$ cat config.mk
export PLATFORM = asap7
export DESIGN_NAME = crp16_clock_ctrl_flat
export DESIGN_NICKNAME = d
export VERILOG_FILES = /design/src/rtl/crp16_clock_ctrl_if.sv /design/src/rtl/crp16_clock_ctrl.sv /design/src/flat_wrapper.sv
export SDC_FILE = /design/constraint.sdc
export NUM_CORES = 1
export LEC_CHECK = 0
export BUFFER_PORTS_ARGS = -buffer_cell BUFx2_ASAP7_75t_R
export CORE_MARGIN = 1
export CORE_UTILIZATION = 40
export CORNER = BC
export CTS_CLUSTER_SIZE = 20
export DETAILED_ROUTE_END_ITERATION = 6
export PLACE_DENSITY_LB_ADDON = 0.05
export REMOVE_ABC_BUFFERS = 1
export SLEW_MARGIN = 20
export SYNTH_ARGS = -nofsm -noshare
export SYNTH_HDL_FRONTEND = slang
export SYNTH_SLANG_ARGS = --single-unit
$ cat constraint.sdc
# times in ps, capacitances in fF
create_clock -name clock -period 340 [get_ports clock]
set_clock_uncertainty 20 [all_clocks]
set_input_delay 17 -clock clock [delete_from_list [all_inputs] [get_ports clock]]
set_output_delay 17 -clock clock [all_outputs]
set_load 5 [all_outputs]
$ cat src/rtl/crp16_clock_ctrl_if.sv
// crp16_clock_ctrl_if: control/status bundle of the CRP16 clock controller; breakpoint signals exist only with CRP16_CLKCTRL_BREAK_EN
interface crp16_clock_ctrl_if;
   logic        run_mode;
   logic        step_n;
   logic [1:0]  speed_sel;
   logic        cpu_clock;
   logic        cpu_rise;
   logic        busy;
   logic [15:0] cycle_count;
`ifdef CRP16_CLKCTRL_BREAK_EN
   logic [15:0] pc;
   logic [15:0] break_addr;
   logic        break_on;
   logic        halted;
   modport master (output run_mode, step_n, speed_sel, pc, break_addr, break_on,
                   input  cpu_clock, cpu_rise, busy, cycle_count, halted);
   modport slave  (input  run_mode, step_n, speed_sel, pc, break_addr, break_on,
                   output cpu_clock, cpu_rise, busy, cycle_count, halted);
`else
   modport master (output run_mode, step_n, speed_sel,
                   input  cpu_clock, cpu_rise, busy, cycle_count);
   modport slave  (input  run_mode, step_n, speed_sel,
                   output cpu_clock, cpu_rise, busy, cycle_count);
`endif
endinterface

$ cat src/rtl/crp16_clock_ctrl.sv
// crp16_clock_ctrl: CRP16 cpu_clock generator (free-run divider or debounced single-step); CRP16_CLKCTRL_BREAK_EN adds PC breakpoint halt
module crp16_clock_ctrl #(
   parameter int DIV_WIDTH       = 24,
   parameter int DEBOUNCE_CYCLES = 500000,
   parameter int STEP_HALF       = 25000
) (
   input logic               clock,
   input logic               reset,
   crp16_clock_ctrl_if.slave bus
);
   localparam int DW = $clog2(DEBOUNCE_CYCLES + 1);
   localparam int HW = $clog2(STEP_HALF + 1);
   localparam int TW = $clog2(DIV_WIDTH);
   typedef enum logic [1:0] {IDLE, RUN, STEP_HI, STEP_LO} state_t;
   state_t               state_q, state_d;
   logic                 sync1_q, sync2_q, key_q, key_d, press_q, press_d;
   logic [DW-1:0]        deb_q, deb_d;
   logic [DIV_WIDTH-1:0] div_q, div_d, div_inc;
   logic [HW-1:0]        half_q, half_d;
   logic [TW-1:0]        tap_idx;
   logic                 cpu_clock_q, cpu_clock_d, cpu_rise_q, cpu_rise_d, busy_q, busy_d;
   logic [15:0]          count_q, count_d;
   logic                 tap_nxt, run_go, stop;
`ifdef CRP16_CLKCTRL_BREAK_EN
   logic                 halted_q, halted_d, brk_q, brk_d, run_prev_q, brk_hit;
   assign bus.halted = halted_q;
`endif
   assign tap_idx         = TW'(DIV_WIDTH - 1) - TW'(bus.speed_sel);
   assign bus.cpu_clock   = cpu_clock_q;
   assign bus.cpu_rise    = cpu_rise_q;
   assign bus.busy        = busy_q;
   assign bus.cycle_count = count_q;

   // accept a new key level only after DEBOUNCE_CYCLES consecutive differing samples; press = accepted 1->0
   always_comb begin
      key_d   = key_q;
      deb_d   = '0;
      if (sync2_q != key_q) begin
         deb_d = deb_q + 1'b1;
         if (deb_q == DW'(DEBOUNCE_CYCLES - 1)) begin
            key_d = sync2_q;
            deb_d = '0;
         end
      end
      press_d = key_q & ~key_d;
   end

   // button synchroniser and debounce state; key idles released (1)
   always_ff @(posedge clock or posedge reset) begin
      if (reset) begin
         sync1_q <= 1'b1;
         sync2_q <= 1'b1;
         key_q   <= 1'b1;
         deb_q   <= '0;
         press_q <= 1'b0;
      end else begin
         sync1_q <= bus.step_n;
         sync2_q <= sync1_q;
         key_q   <= key_d;
         deb_q   <= deb_d;
         press_q <= press_d;
      end
   end

   // clock FSM next state: divider tap in RUN, half-period timing in single-step
   always_comb begin
      state_d     = state_q;
      div_d       = div_q;
      half_d      = half_q;
      cpu_clock_d = cpu_clock_q;
      div_inc     = div_q + 1'b1;
      tap_nxt     = div_inc[tap_idx];
`ifdef CRP16_CLKCTRL_BREAK_EN
      brk_hit     = brk_q | (bus.break_on & cpu_rise_q & (bus.pc == bus.break_addr));
      brk_d       = 1'b0;
      halted_d    = halted_q;
      run_go      = halted_q ? bus.run_mode & ~run_prev_q : bus.run_mode;
      stop        = ~bus.run_mode | brk_hit;
`else
      run_go      = bus.run_mode;
      stop        = ~bus.run_mode;
`endif
      case (state_q)
         IDLE: begin
            cpu_clock_d = 1'b0;
            if (run_go) begin
               state_d = RUN;
               div_d   = '0;
            end else if (press_q) begin
               state_d     = STEP_HI;
               half_d      = HW'(STEP_HALF - 1);
               cpu_clock_d = 1'b1;
            end
         end
         RUN: begin
            div_d       = div_inc;
            cpu_clock_d = tap_nxt;
            if (stop & cpu_clock_q & ~tap_nxt) state_d = IDLE;
         end
         STEP_HI: begin
            half_d = half_q - 1'b1;
            if (half_q == '0) begin
               state_d     = STEP_LO;
               half_d      = HW'(STEP_HALF - 1);
               cpu_clock_d = 1'b0;
            end
         end
         STEP_LO: begin
            half_d = half_q - 1'b1;
            if (half_q == '0) state_d = IDLE;
         end
         default: state_d = IDLE;
      endcase
`ifdef CRP16_CLKCTRL_BREAK_EN
      if (state_q == RUN) begin
         brk_d = brk_hit & (state_d == RUN);
         if (state_d == IDLE) halted_d = brk_hit;
      end
      if (state_q == IDLE && state_d != IDLE) halted_d = 1'b0;
`endif
      cpu_rise_d = cpu_clock_d & ~cpu_clock_q;
      count_d    = count_q + {15'd0, cpu_rise_d};
      busy_d     = state_d != IDLE;
   end

   // FSM state and registered outputs; reset drops cpu_clock immediately
   always_ff @(posedge clock or posedge reset) begin
      if (reset) begin
         state_q     <= IDLE;
         div_q       <= '0;
         half_q      <= '0;
         cpu_clock_q <= 1'b0;
         cpu_rise_q  <= 1'b0;
         busy_q      <= 1'b0;
         count_q     <= '0;
`ifdef CRP16_CLKCTRL_BREAK_EN
         halted_q    <= 1'b0;
         brk_q       <= 1'b0;
         run_prev_q  <= 1'b0;
`endif
      end else begin
         state_q     <= state_d;
         div_q       <= div_d;
         half_q      <= half_d;
         cpu_clock_q <= cpu_clock_d;
         cpu_rise_q  <= cpu_rise_d;
         busy_q      <= busy_d;
         count_q     <= count_d;
`ifdef CRP16_CLKCTRL_BREAK_EN
         halted_q    <= halted_d;
         brk_q       <= brk_d;
         run_prev_q  <= bus.run_mode;
`endif
      end
   end
endmodule

$ cat src/flat_wrapper.sv
// flat-port wrapper written by rule: the top's interface ports become plain ports
module crp16_clock_ctrl_flat 
#(
   parameter int DIV_WIDTH       = 24,
   parameter int DEBOUNCE_CYCLES = 500000,
   parameter int STEP_HALF       = 25000
)
  (clock, reset, bus_run_mode, bus_step_n, bus_speed_sel, bus_cpu_clock, bus_cpu_rise, bus_busy, bus_cycle_count);
  crp16_clock_ctrl_if bus_i ();
  input logic clock;
  input logic reset;
  input wire logic [$bits(bus_i.run_mode)-1:0] bus_run_mode;
  input wire logic [$bits(bus_i.step_n)-1:0] bus_step_n;
  input wire logic [$bits(bus_i.speed_sel)-1:0] bus_speed_sel;
  output wire logic [$bits(bus_i.cpu_clock)-1:0] bus_cpu_clock;
  output wire logic [$bits(bus_i.cpu_rise)-1:0] bus_cpu_rise;
  output wire logic [$bits(bus_i.busy)-1:0] bus_busy;
  output wire logic [$bits(bus_i.cycle_count)-1:0] bus_cycle_count;
  assign bus_i.run_mode = bus_run_mode;
  assign bus_i.step_n = bus_step_n;
  assign bus_i.speed_sel = bus_speed_sel;
  assign bus_cpu_clock = bus_i.cpu_clock;
  assign bus_cpu_rise = bus_i.cpu_rise;
  assign bus_busy = bus_i.busy;
  assign bus_cycle_count = bus_i.cycle_count;
  crp16_clock_ctrl #(.DIV_WIDTH(DIV_WIDTH), .DEBOUNCE_CYCLES(DEBOUNCE_CYCLES), .STEP_HALF(STEP_HALF)) u_core (.clock(clock), .reset(reset), .bus(bus_i));
endmodule
# Word-level counts from Yosys, hierarchy flattened
# Index checks and enable logic that the tools add are counted.
[totals] ram_bits=0 input_bits=6 word_cells=63 n_memories=0 mem_bits_ro=0 out_inout_bits=19 regBits=83 latchBits=0
[op_classes] n_addsub=5 n_shift=0 mux=22 bitwise_logic=8 order_cmp=1 div_mod_pow=0 reduce_logical=7 n_eq_ne=8 multipliers=0
[op_table] cell="24-bit one-hot mux with 2 select lines" n=1
[op_table] cell="15-bit two-way mux" n=3
[op_table] cell="15-bit one-hot mux with 3 select lines" n=1
[op_table] cell="19-bit two-way mux" n=2
[op_table] cell="24-bit by 1-bit adder with 24-bit output (second input constant)" n=1
[op_table] cell="24-bit two-way mux" n=1
[op_table] cell="19-bit by 1-bit adder with 19-bit output (second input constant)" n=1
[op_table] cell="19-bit == test (second input constant)" n=1
[op_table] cell="16-bit by 1-bit adder with 16-bit output" n=1
[op_table] cell="15-bit logical NOT" n=1
[op_table] cell="15-bit by 1-bit subtractor with 15-bit output (second input constant)" n=1
[op_table] cell="2-bit two-way mux" n=5
[op_table] cell="2-bit one-hot mux with 4 select lines" n=1
[op_table] cell="5-bit by 6-bit < comparator with 1-bit output (second input constant)" n=1
[op_table] cell="1-bit two-way mux" n=6
[op_table] cell="1-bit binary-select mux with 5-bit select" n=1
[op_table] cell="5-bit by 2-bit subtractor with 5-bit output (first input constant)" n=1
[op_table] cell="1-bit AND" n=4
[op_table] cell="2-bit == test (second input constant)" n=2
[op_table] cell="2-bit inequality test (second input constant)" n=2
[op_table] cell="1-bit NOT" n=4
[op_table] cell="2-bit nonzero test" n=2
[op_table] cell="1-bit one-hot mux with 3 select lines" n=1
[op_table] cell="3-bit AND reduction" n=1
[op_table] cell="6 further kinds" n=6

# Logic depth before layout (Yosys ltp)
# Gate-level depths: netlist (run 1).
[logic_depth] ltp_word=8 depth_mapped=11

# Worst setup path before layout (run 1)
# OpenSTA, ideal clock, no wires.
[synth_path] path_kind="reg-to-reg" from="register u_core.deb_q[0]" to="register u_core.deb_q[16]" slack_ps=16.9 stages_incl_launch_ff=9 period_less_slack_ps=323.1 setup_time_ps=14.6 t_arrival_ps=288.5 n_path_buf=0 path_cell_list="DFFASRHQNx1 > OR5x1 > OR4x1 > OR4x1 > OR3x1 > OR3x1 > OR2x2 > XOR2x2 > AND2x2"
[synth_via] elab_chain_len=3 word_cells_on_any_way=4 cone_classes="add/sub: 1; eq/ne: 1; mux: 2"
[synth_lines] element="start, declared" line_no="crp16_clock_ctrl.sv:17" rtl="logic [DW-1:0] deb_q, deb_d;"
[synth_lines] element="start signal, assigned" line_no="crp16_clock_ctrl.sv:54" rtl="deb_q <= '0;"
[synth_lines] element="start signal, assigned" line_no="crp16_clock_ctrl.sv:60" rtl="deb_q <= deb_d;"
[synth_lines] element="19-bit by 1-bit adder with 19-bit output or 19-bit == test (tied branches)" line_no="crp16_clock_ctrl.sv:39, crp16_clock_ctrl.sv:40"
[synth_lines] element="19-bit two-way mux *" line_no="crp16_clock_ctrl.sv:40" rtl="if (deb_q == DW'(DEBOUNCE_CYCLES - 1)) begin"
[synth_lines] element="19-bit two-way mux *" line_no="crp16_clock_ctrl.sv:38" rtl="if (sync2_q != key_q) begin"
[synth_lines] element="net u_core.deb_d[16]" line_no="crp16_clock_ctrl.sv:17"
# Mark *: on every way through the listed nets, which the timed path passes. The rest lies on a longest branch.
# A chain may end at the register's enable or synchronous reset.

# Final worst setup path (run 1)
[layout_path] from="register u_core.div_q[6]" to="register u_core.count_q[13] (netlist: u_core.bus.cycle_count[13])"
[layout_via] elab_chain_len=6
[layout_lines] element="start, declared" line_no="crp16_clock_ctrl.sv:18" rtl="logic [DIV_WIDTH-1:0] div_q, div_d, div_inc;"
[layout_lines] element="start signal, assigned" line_no="crp16_clock_ctrl.sv:143" rtl="div_q <= div_d;"
[layout_lines] element="24-bit by 1-bit adder with 24-bit output" line_no="crp16_clock_ctrl.sv:71" rtl="div_inc = div_q + 1'b1;"
[layout_lines] element="1-bit binary-select mux with 5-bit select" line_no="crp16_clock_ctrl.sv:72" rtl="tap_nxt = div_inc[tap_idx];"
[layout_lines] element="1-bit two-way mux (not written as such)" line_no="crp16_clock_ctrl.sv:72"
[layout_lines] element="1-bit one-hot mux with 3 select lines" line_no="crp16_clock_ctrl.sv:83" rtl="case (state_q)"
[layout_lines] element="1-bit AND" line_no="crp16_clock_ctrl.sv:121" rtl="cpu_rise_d = cpu_clock_d & ~cpu_clock_q;"
[layout_lines] element="16-bit by 1-bit adder with 16-bit output" line_no="crp16_clock_ctrl.sv:122" rtl="count_d = count_q + {15'd0, cpu_rise_d};"
[layout_lines] element="net u_core.count_d[13]" line_no="crp16_clock_ctrl.sv:22" rtl="logic [15:0] count_q, count_d;"
[layout_lines] element="end signal, assigned" line_no="crp16_clock_ctrl.sv:148" rtl="count_q <= count_d;"
[layout_lines] element="end, declared" line_no="crp16_clock_ctrl.sv:22"
# The timed path passes the listed nets, and every way through them passes these cells. The select of a mux whose other input is x is not followed.

==> impl_metrics.tcl, run 1 <==
set metrics [dict create \
    viasPerCell 6.34 \
    synthDominantAreaCellType "DFFASRHQNx1" \
    critical_path_class "reg -> reg" \
    cts_sinks 83 \
    pwr-share-clk 0.286 \
    vdd_drop_max_uv 2940 \
    clock.fmax_ghz 3.02 \
    num_rows 46 \
    initial_utilization 0.406 \
    syn_area_per_cell_um2 0.149 \
    synth_seq_cells 83 \
    max_cap_violations 0 \
    synth_xor_xnor_area_share 0.0837 \
    grt_max_degree 45 \
    dp_slack_ps 6.58 \
    fin_ws_ps 8.47 \
    die_w_um 14.5 \
    antenna_left 0 \
    p_seq_frac 0.400 \
    tightestPinTransition_ps 142 \
    drive_gt1_frac 0.264 \
    clkLatencyLatePin_ps 49 \
    ys_warn_count 1 \
    status "finished, final reports clean" \
    grt_usage 0.0648 \
    portBuffers 24 \
    period_share 0.975 \
    hold_viol 0 \
    synthAdderAreaFrac 0 \
    hpwl_um 743 \
    combPwrFrac 0.314 \
    synth-seq-area-share 0.500 \
    areaGrowthSynthToFinish_pct 18.1 \
    power_density_nw_per_um2 13200 \
    io_pins 25 \
    die_h_um 14.5 \
    dieArea_um2 211 \
    switching_power_mw 0.352 \
    synth_common_cells "83 x DFFASRHQNx1, 63 x INVx1, 41 x AND3x1" \
    first_iter_violations 124 \
    path_clk_slew_ps 20 \
    crit_arrival_ps 346 \
    path_max_fanout 15 \
    first_pass_iters 3 \
    rsz0062_at_grt "false" \
    slowest_delay_ps 51 \
    drc 0 \
    p_leak_nw 39.0 \
    finalSetupViolations 0 \
    gp_congestion 0.545 \
    wl_per_cell_um 1.66 \
    cts_root_buf "BUFx4" \
    period_minus_slack_ps 332 \
    synth.area.top_cells "DFFASRHQNx1 50%, AND3x1 5.7%, AO21x1 4.4%, INVx1 4.4%, XNOR2x2 4.3%" \
    vias 4141 \
    synthSimpleGateAreaFrac 0.240 \
    slowest_stage "DFFASRHQNx1" \
    yosysTopAreaCellShare 0.500 \
    synthCells 421 \
    cts_made_buffers 9 \
    ys.flop_type "DFFASRHQNx1" \
    p_sw_frac 0.360 \
    ys_types 34 \
    syn-cell-area_um2 62.9 \
    finalNetCount 562 \
    cts-htree-levels 3 \
    overflow 0 \
    finalWirelength_mm 1.09 \
    grt_pass1_vias 3934 \
    crit_path_end_kind "flip-flop" \
    synthMostInstantiatedCell "DFFASRHQNx1" \
    p_int_mw 0.626 \
    path_delay_family "simple AND/OR/NAND/NOR gates" \
    cp_num_buf_inv 0 \
    synth-compound-area-share 0.116 \
    required_ps 355 \
    async_flop_share 1.00 \
    grt_pass1_wl_mm 1.78 \
    maxSlewViolCount 0 \
    cp-start-kind "flip-flop" \
    core_area_um2 155 \
    antenna_cells 0 \
    cts_buffer_depth 2 \
    hold_path_class "in -> reg" \
    cts_tree "built" \
    synth_comb_area_leader "simple AND/OR/NAND/NOR gates" \
    tns_ps 0 \
    relSlewSlack 0.555 \
    path_cells "OR4x1 > OR4x1 > OR5x1 > AOI221x1 > AOI22x1 > OA21x2 > OR5x1 > XNOR2x2" \
]
==> through the flow <==
stage          cells   util  hold WS, ps  instance area, µm²  power [mW]
2_1_floorplan    494      -        -13.0                65.6       0.643
3_3_place_gp     622  0.459        -1.85                71.1       0.702
3_5_place_dp     622  0.459        -1.81                71.1       0.705
4_1_cts          652  0.479         2.31                74.2       0.987
5_1_grt          653  0.480         4.03                74.3        1.01
6_report         653  0.480         5.86                74.3       0.978
==> sequential cells by signal, summed over array words and instances (netlist names) <==
register / count
u_core.div_q: 24
u_core.deb_q: 19
u_core.bus.cycle_count: 16
u_core.half_q: 15
u_core.state_q: 2
u_core.bus.busy: 1
u_core.bus.cpu_clock: 1
u_core.bus.cpu_rise: 1
u_core.key_q: 1
u_core.press_q: 1
u_core.sync1_q: 1
u_core.sync2_q: 1
==> timing repair <==
item / in CTS / in global routing
gates resized for setup: 0 / 0
setup endpoints to repair: 0 / 2
endpoints found under the hold margin: 52 / 0
hold buffers: 14 / 0
setup buffers: 0 / 1
==> cells in the final DEF (no fill, tap or decap), drive strengths merged <==
| cell | Yosys | routed |
|---|---|---|
| OA211 | 6 | 6 |
| OAI22 | 1 | 1 |
| OAI21 | 7 | 7 |
| AOI221 | 1 | 1 |
| OA31 | 1 | 1 |
| OR3 | 31 | 31 |
| AND4 | 9 | 9 |
| XNOR2 | 26 | 26 |
| AND2 | 21 | 21 |
| DFFASRHQN | 83 | 83 |
| AOI22 | 3 | 3 |
| AND3 | 41 | 41 |
| OA21 | 11 | 11 |
| TIEHI | 1 | 83 |
| AND5 | 1 | 1 |
| NAND2 | 17 | 17 |
| INV | 64 | 67 |
| AO32 | 2 | 2 |
| OR5 | 8 | 8 |
| BUF | 9 | 64 |
| NOR3 | 2 | 2 |
| AO21 | 32 | 32 |
| OA22 | 1 | 1 |
| XOR2 | 6 | 6 |
| AOI21 | 4 | 4 |
| OR4 | 15 | 15 |
| OR2 | 12 | 12 |
| NOR2 | 6 | 6 |
==> cells by family (layout without fill, tap and decap cells) <==
| family | after synthesis | in the layout |
|---|---|---|
| other | 1 | 83 |
| AOI/OAI and AO/OA | 69 | 69 |
| xor gates and xnor gates | 32 | 32 |
| DFF | 83 | 83 |
| and+or+nand+nor | 163 | 163 |
| buffers and inverters | 73 | 131 |
==> area by class of cell <==
class,count,area (µm²)
Sequential cell,83,31.5
Clock inverter,3,0.292
Tie cell,83,3.63
Timing Repair Buffer,51,3.97
Tap cell,92,2.68
Inverter,64,2.83
Clock buffer,13,1.79
Multi-Input combinational cell,264,27.7
Fill cell,828,80.6
==> final timing paths <==
path,from,to,slack [ps],cells past startpoint
hold / removal,bus_step_n,u_core.sync1_q,6,6
min in group asynchronous,reset,u_core.deb_q[2],7,5
max in group asynchronous,reset,u_core.div_q[18],210,6
setup / recovery,u_core.div_q[6],u_core.bus.cycle_count[13],8,8
hold reg to reg,u_core.sync1_q,u_core.sync2_q,11,1
setup reg to reg,u_core.div_q[6],u_core.bus.cycle_count[13],8,8
==> tightest hold or removal path, cell delays in order <==
cell	delay, ps
BUFx2	10
BUFx2	12
BUFx2	12
BUFx2	12
BUFx2	12
BUFx2	12
==> power groups by stage <==
stage,combinational (mW),clock (mW),sequential [mW]
finish,0.307,0.279,0.391
CTS,0.309,0.286,0.391
global route,0.321,0.297,0.395
global placement,0.303,0,0.399
detailed placement,0.305,0,0.400
floorplan,0.245,0,0.398
==> metal layers <==
metal | GRT usage | wire length (µm)
M7 | 0 | 0
M6 | 0 | 0
M5 | 0.0231 | 27
M4 | 0.0154 | 48
M3 | 0.128 | 539
M2 | 0.151 | 470
(Power assumes the default switching activity.)
==> run 2, diff against run 1 <==
Settings changed: CORE_UTILIZATION 40 to 37.
==> impl_metrics.tcl, run 2 (synthesized netlist as in run 1, its figures left out) <==
set metrics [dict create \
    status "complete, but fails checks" \
    violations "negative hold slack" \
    finalSetupViolations 0 \
    finalNetCount 562 \
    crit_path_end_kind "flip-flop" \
    top_register "u_core.div_q" \
    top_usage_layer "M2" \
    layout_common_cells "83 x DFFASRHQNx1, 83 x TIEHIx1, 62 x INVx1, 41 x AND3x1, 36 x BUFx2" \
    p_sw_frac 0.368 \
    power_density_nw_per_um2 12700 \
    p_int_mw 0.596 \
    first_pass_iters 3 \
    cts.repair.resized 0 \
    io_pins 25 \
    vias 4161 \
    r2r_cells 8 \
    slowest_stage "OR5x1" \
    maxSlewViolCount 0 \
    cts_made_buffers 9 \
    pwr-share-clk 0.258 \
    drive_gt1_frac 0.263 \
    overflow 0 \
    final_cell_area_um2 74.1 \
    tightestPinTransition_ps 171 \
    tns_ps 0 \
    placed_cells 625 \
    largest_reg_flops 24 \
    core_area_um2 164 \
    dieArea_um2 226 \
    global_route.usage.m4 0.0141 \
    final_core_util 0.450 \
    cts-htree-levels 3 \
    p_leak_nw 38.9 \
    clkLatencyLatePin_ps 48 \
    cts_root_buf "BUFx4" \
    postPlaceCellArea_um2 71.3 \
    relSlewSlack 0.466 \
    switching_power_mw 0.347 \
    whs_ps -2.19 \
    p_seq_frac 0.415 \
    areaGrowthSynthToFinish_pct 17.7 \
    hold_path_class "in -> async" \
    hold_viol 1 \
    initial_utilization 0.383 \
    grt_usage 0.0613 \
    layout.cells.non_filler 654 \
    reg2reg_slack_ps 11 \
    drc 0 \
    period_minus_slack_ps 329 \
    combPwrFrac 0.327 \
    path_clk_slew_ps 20 \
    gp_congestion 0.550 \
    rsz0062_at_grt "false" \
    vdd_drop_max_uv 2630 \
    critical_path_class "reg -> reg" \
    grt_pass1_wl_mm 1.82 \
    clock.fmax_ghz 3.04 \
    required_ps 355 \
    die_h_um 15.0 \
    viasPerCell 6.36 \
    wl_per_cell_um 1.68 \
    grt_pass1_vias 3910 \
    grt_max_degree 47 \
    cts_buffer_depth 2 \
    antenna_left 0 \
    path_cells "OR4x1 > OR4x1 > OR5x1 > AOI221x1 > AOI22x1 > OA21x2 > OR5x1 > XNOR2x2" \
    hpwl_um 762 \
    m2_usage 0.144 \
    cp-start-kind "flip-flop" \
    path_max_fanout 15 \
    first_iter_violations 122 \
    max_cap_violations 0 \
    portBuffers 24 \
    slowest_delay_ps 48 \
    cts_sinks 83 \
    num_rows 47 \
    die_w_um 15.0 \
    antenna_cells 0 \
    finalWirelength_mm 1.10 \
    period_share 0.969 \
    grt_util_m3 0.120 \
    crit_arrival_ps 344 \
    cts_tree "built" \
]
==> run 2: cell types whose count changed in the layout (fill, tap and decap cells not counted) <==
cell	previous run	this run
BUFx3	12	15
BUFx2	38	36
INVx3	0	2
BUFx12	3	2
BUFx8	1	0
INVx4	1	0
INVx5	2	1
==> run 2: final timing paths <==
path,from,endpoint
min in group clock,bus_speed_sel[1],u_core.bus.cpu_clock
hold / removal,reset,u_core.half_q[9]
max in group asynchronous,reset,u_core.div_q[16]
setup reg to reg,u_core.div_q[12],u_core.bus.cycle_count[13]
hold reg to reg,u_core.sync1_q,u_core.sync2_q
setup / recovery,u_core.div_q[12],u_core.bus.cycle_count[13]
==> run 2: per-stage QoR <==
| step | power, mW | setup slack [ps] | hold slack [ps] |
|---|---|---|---|
| 3_3_place_gp | 0.704 | 8.92 | -1.70 |
| 5_1_grt | 0.981 | 3.93 | 1.15 |
| 3_5_place_dp | 0.706 | 5.94 | -1.81 |
| 6_report | 0.942 | 10.7 | -2.19 |
| 4_1_cts | 0.952 | 2.41 | 1.36 |
| 2_1_floorplan | 0.643 | 11.6 | -13.0 |
==> run 2: layout make-up <==
class / instances / area [µm²]
Clock buffer: 12 / 1.46
Timing Repair Buffer: 51 / 4.01
Inverter: 64 / 2.83
Tie cell: 83 / 3.63
Fill cell: 877 / 90.4
Clock inverter: 3 / 0.248
Sequential cell: 83 / 31.5
Tap cell: 94 / 2.74
Multi-Input combinational cell: 264 / 27.7
==> run 2: repair_timing <==
item                       4_1_cts  5_1_grt
hold buffers                    11        0
hold endpoints to repair        51        0
setup buffers                    0        3
setup endpoints to repair        0        3
==> run 2: worst max-delay path: cells and delay by family (launching register included) <==
family / cells / cell delay (ps)
AO/OA/AOI/OAI: 3 / 67
XOR/XNOR: 1 / 21
flip-flops: 1 / 48
AND/OR/NAND/NOR: 4 / 155
==> run 2: power groups by stage <==
stage | Clock, mW | Sequential (mW) | Combinational (mW)
2_1_floorplan | 0 | 0.398 | 0.245
3_3_place_gp | 0 | 0.399 | 0.304
3_5_place_dp | 0 | 0.400 | 0.307
4_1_cts | 0.251 | 0.391 | 0.310
5_1_grt | 0.261 | 0.395 | 0.325
6_report | 0.243 | 0.391 | 0.308
==> run 2: routing by layer <==
metal | vias to the layer above | routed length, µm | part of all wire
M4 | 23 | 48 | 0.044
M6 | 0 | 0 | 0
M5 | 0 | 26 | 0.024
M3 | 126 | 536 | 0.49
M1 | 1601 | - | -
M2 | 2411 | 487 | 0.44
M7 | - | 0 | 0
==> run 3, diff against run 2 <==
Settings changed: PLACE_DENSITY set to 0.57, PLACE_DENSITY_LB_ADDON 0.05 to not set.
Clock period 340 ps to 300 ps, I/O delays scaled along.
==> impl_metrics.tcl, run 3 (synthesized netlist as in run 1, its figures left out) <==
set metrics [dict create \
    gp_congestion 0.555 \
    power_density_nw_per_um2 14100 \
    whs_ps 4.30 \
    postPlaceCellArea_um2 73.8 \
    areaGrowthSynthToFinish_pct 21.9 \
    cts_made_buffers 9 \
    antenna_left 0 \
    cp-start-kind "flip-flop" \
    relSlewSlack 0.766 \
    critical_path_class "reg -> reg" \
    wl_per_cell_um 1.63 \
    cts-htree-levels 3 \
    antenna_cells 0 \
    finalWirelength_mm 1.12 \
    hold_path_startpoint "bus_run_mode" \
    layout_common_cells "83 x DFFASRHQNx1, 83 x TIEHIx1, 62 x INVx1, 42 x BUFx3, 41 x AND3x1" \
    final_cell_area_um2 76.7 \
    dp_slack_ps -3.66 \
    top_register "u_core.div_q" \
    hold_viol 0 \
    layout.cells.non_filler 684 \
    overflow 0 \
    cts_root_buf "BUFx4" \
    reg2reg_from "u_core.div_q[6]" \
    vias 4355 \
    cp-startpoint "u_core.div_q[6]" \
    path_clk_slew_ps 18 \
    dr_wl_m4_um 64 \
    io_pins 25 \
    cts_sinks 83 \
    finalNetCount 592 \
    clkLatencyLatePin_ps 48 \
    maxSlewViolCount 0 \
    grt_usage 0.0643 \
    rsz0062_at_grt "true" \
    placed_cells 654 \
    grt_pass1_vias 4153 \
    cts_buffer_depth 2 \
    wl_m2_um 457 \
    grt_max_degree 35 \
    status "finished, final reports clean" \
    die_h_um 15.0 \
    fin_ws_ps 5.56 \
    tns_ps 0 \
    clock.fmax_ghz 3.40 \
    crit_arrival_ps 310 \
    finalPower_mw 1.08 \
    maxUsedRoutingLayer "M5" \
    crit_path_end_kind "flip-flop" \
    first_pass_iters 3 \
    cts_tree "built" \
    dieArea_um2 226 \
    period_minus_slack_ps 294 \
    fillers 863 \
    hold_path_class "in -> reg" \
    final_core_util 0.466 \
    viasPerCell 6.37 \
    path_max_fanout 8 \
    die_w_um 15.0 \
    wl_m3_um 571 \
    initial_utilization 0.383 \
    max_cap_violations 0 \
    hpwl_um 793 \
    first_iter_violations 87 \
    drive_gt1_frac 0.300 \
    finalSetupViolations 0 \
    core_area_um2 164 \
    grt_pass1_wl_mm 1.91 \
    period_share 0.981 \
    largest_reg_flops 24 \
    p_leak_nw 42.6 \
    num_rows 47 \
    drc 0 \
    tightestPinTransition_ps 75.0 \
    vdd_drop_max_uv 3660 \
    required_ps 316 \
    portBuffers 24 \
]
run 3: changes by cell type in the layout (fill, tap and decap cells not counted), sizes merged:
cell	previous run	this run
BUF	63	92
OA21	11	12
run 3: path summary, 6_finish.rpt:
| path | depth (start not counted) | end | slack [ps] |
|---|---|---|---|
| min in group asynchronous | 7 | u_core.sync2_q | 7 |
| max | 9 | u_core.bus.cycle_count[13] | 6 |
| min | 6 | u_core.state_q[0] | 4 |
| max reg2reg | 9 | u_core.bus.cycle_count[13] | 6 |
| min reg2reg | 1 | u_core.sync2_q | 10 |
| max in group asynchronous | 8 | u_core.sync1_q | 178 |
run 3: per-layer routing:
metal | vias to the layer above | global-route usage
M7 | - | 0
M6 | 0 | 0
M5 | 0 | 0.0197
M4 | 23 | 0.0148
M3 | 153 | 0.130
M2 | 2517 | 0.150
M1 | 1662 | -
run 3: critical path, stage by stage (launching register included):
cell	delay [ps]
DFFASRHQNx1	45
OR4x1	28
OR4x1	32
BUFx3	17
OR5x1	29
OA211x2	27
AOI22x1	15
OA21x2	29
OR5x1	19
XNOR2x2	21
run 3: layout make-up:
cell class              instances  area, µm²  area share
flip-flops and latches         83       31.5       0.410
clock inverters                 3      0.262     0.00342
repair buffers                 80       6.52      0.0850
tie cells                      83       3.63      0.0474
inverters                      64       2.83      0.0369
clock buffers                  12       1.44      0.0188
multi-input cells             265       27.8       0.362
well taps                      94       2.74      0.0358
run 3: what timing repair did:
action	CTS	global route
hold buffers	13	0
gates resized for setup	0	0
setup endpoints to repair	3	3
gates cloned	1	0
hold endpoints to repair	36	0
setup buffers	0	1
pin swaps	0	7
run 3: where the power goes:
part           total [mW]  internal [mW]  switching [mW]
Sequential          0.436          0.390          0.0461
Clock               0.267          0.123           0.144
Combinational       0.374          0.173           0.201
Total                1.08          0.686           0.392
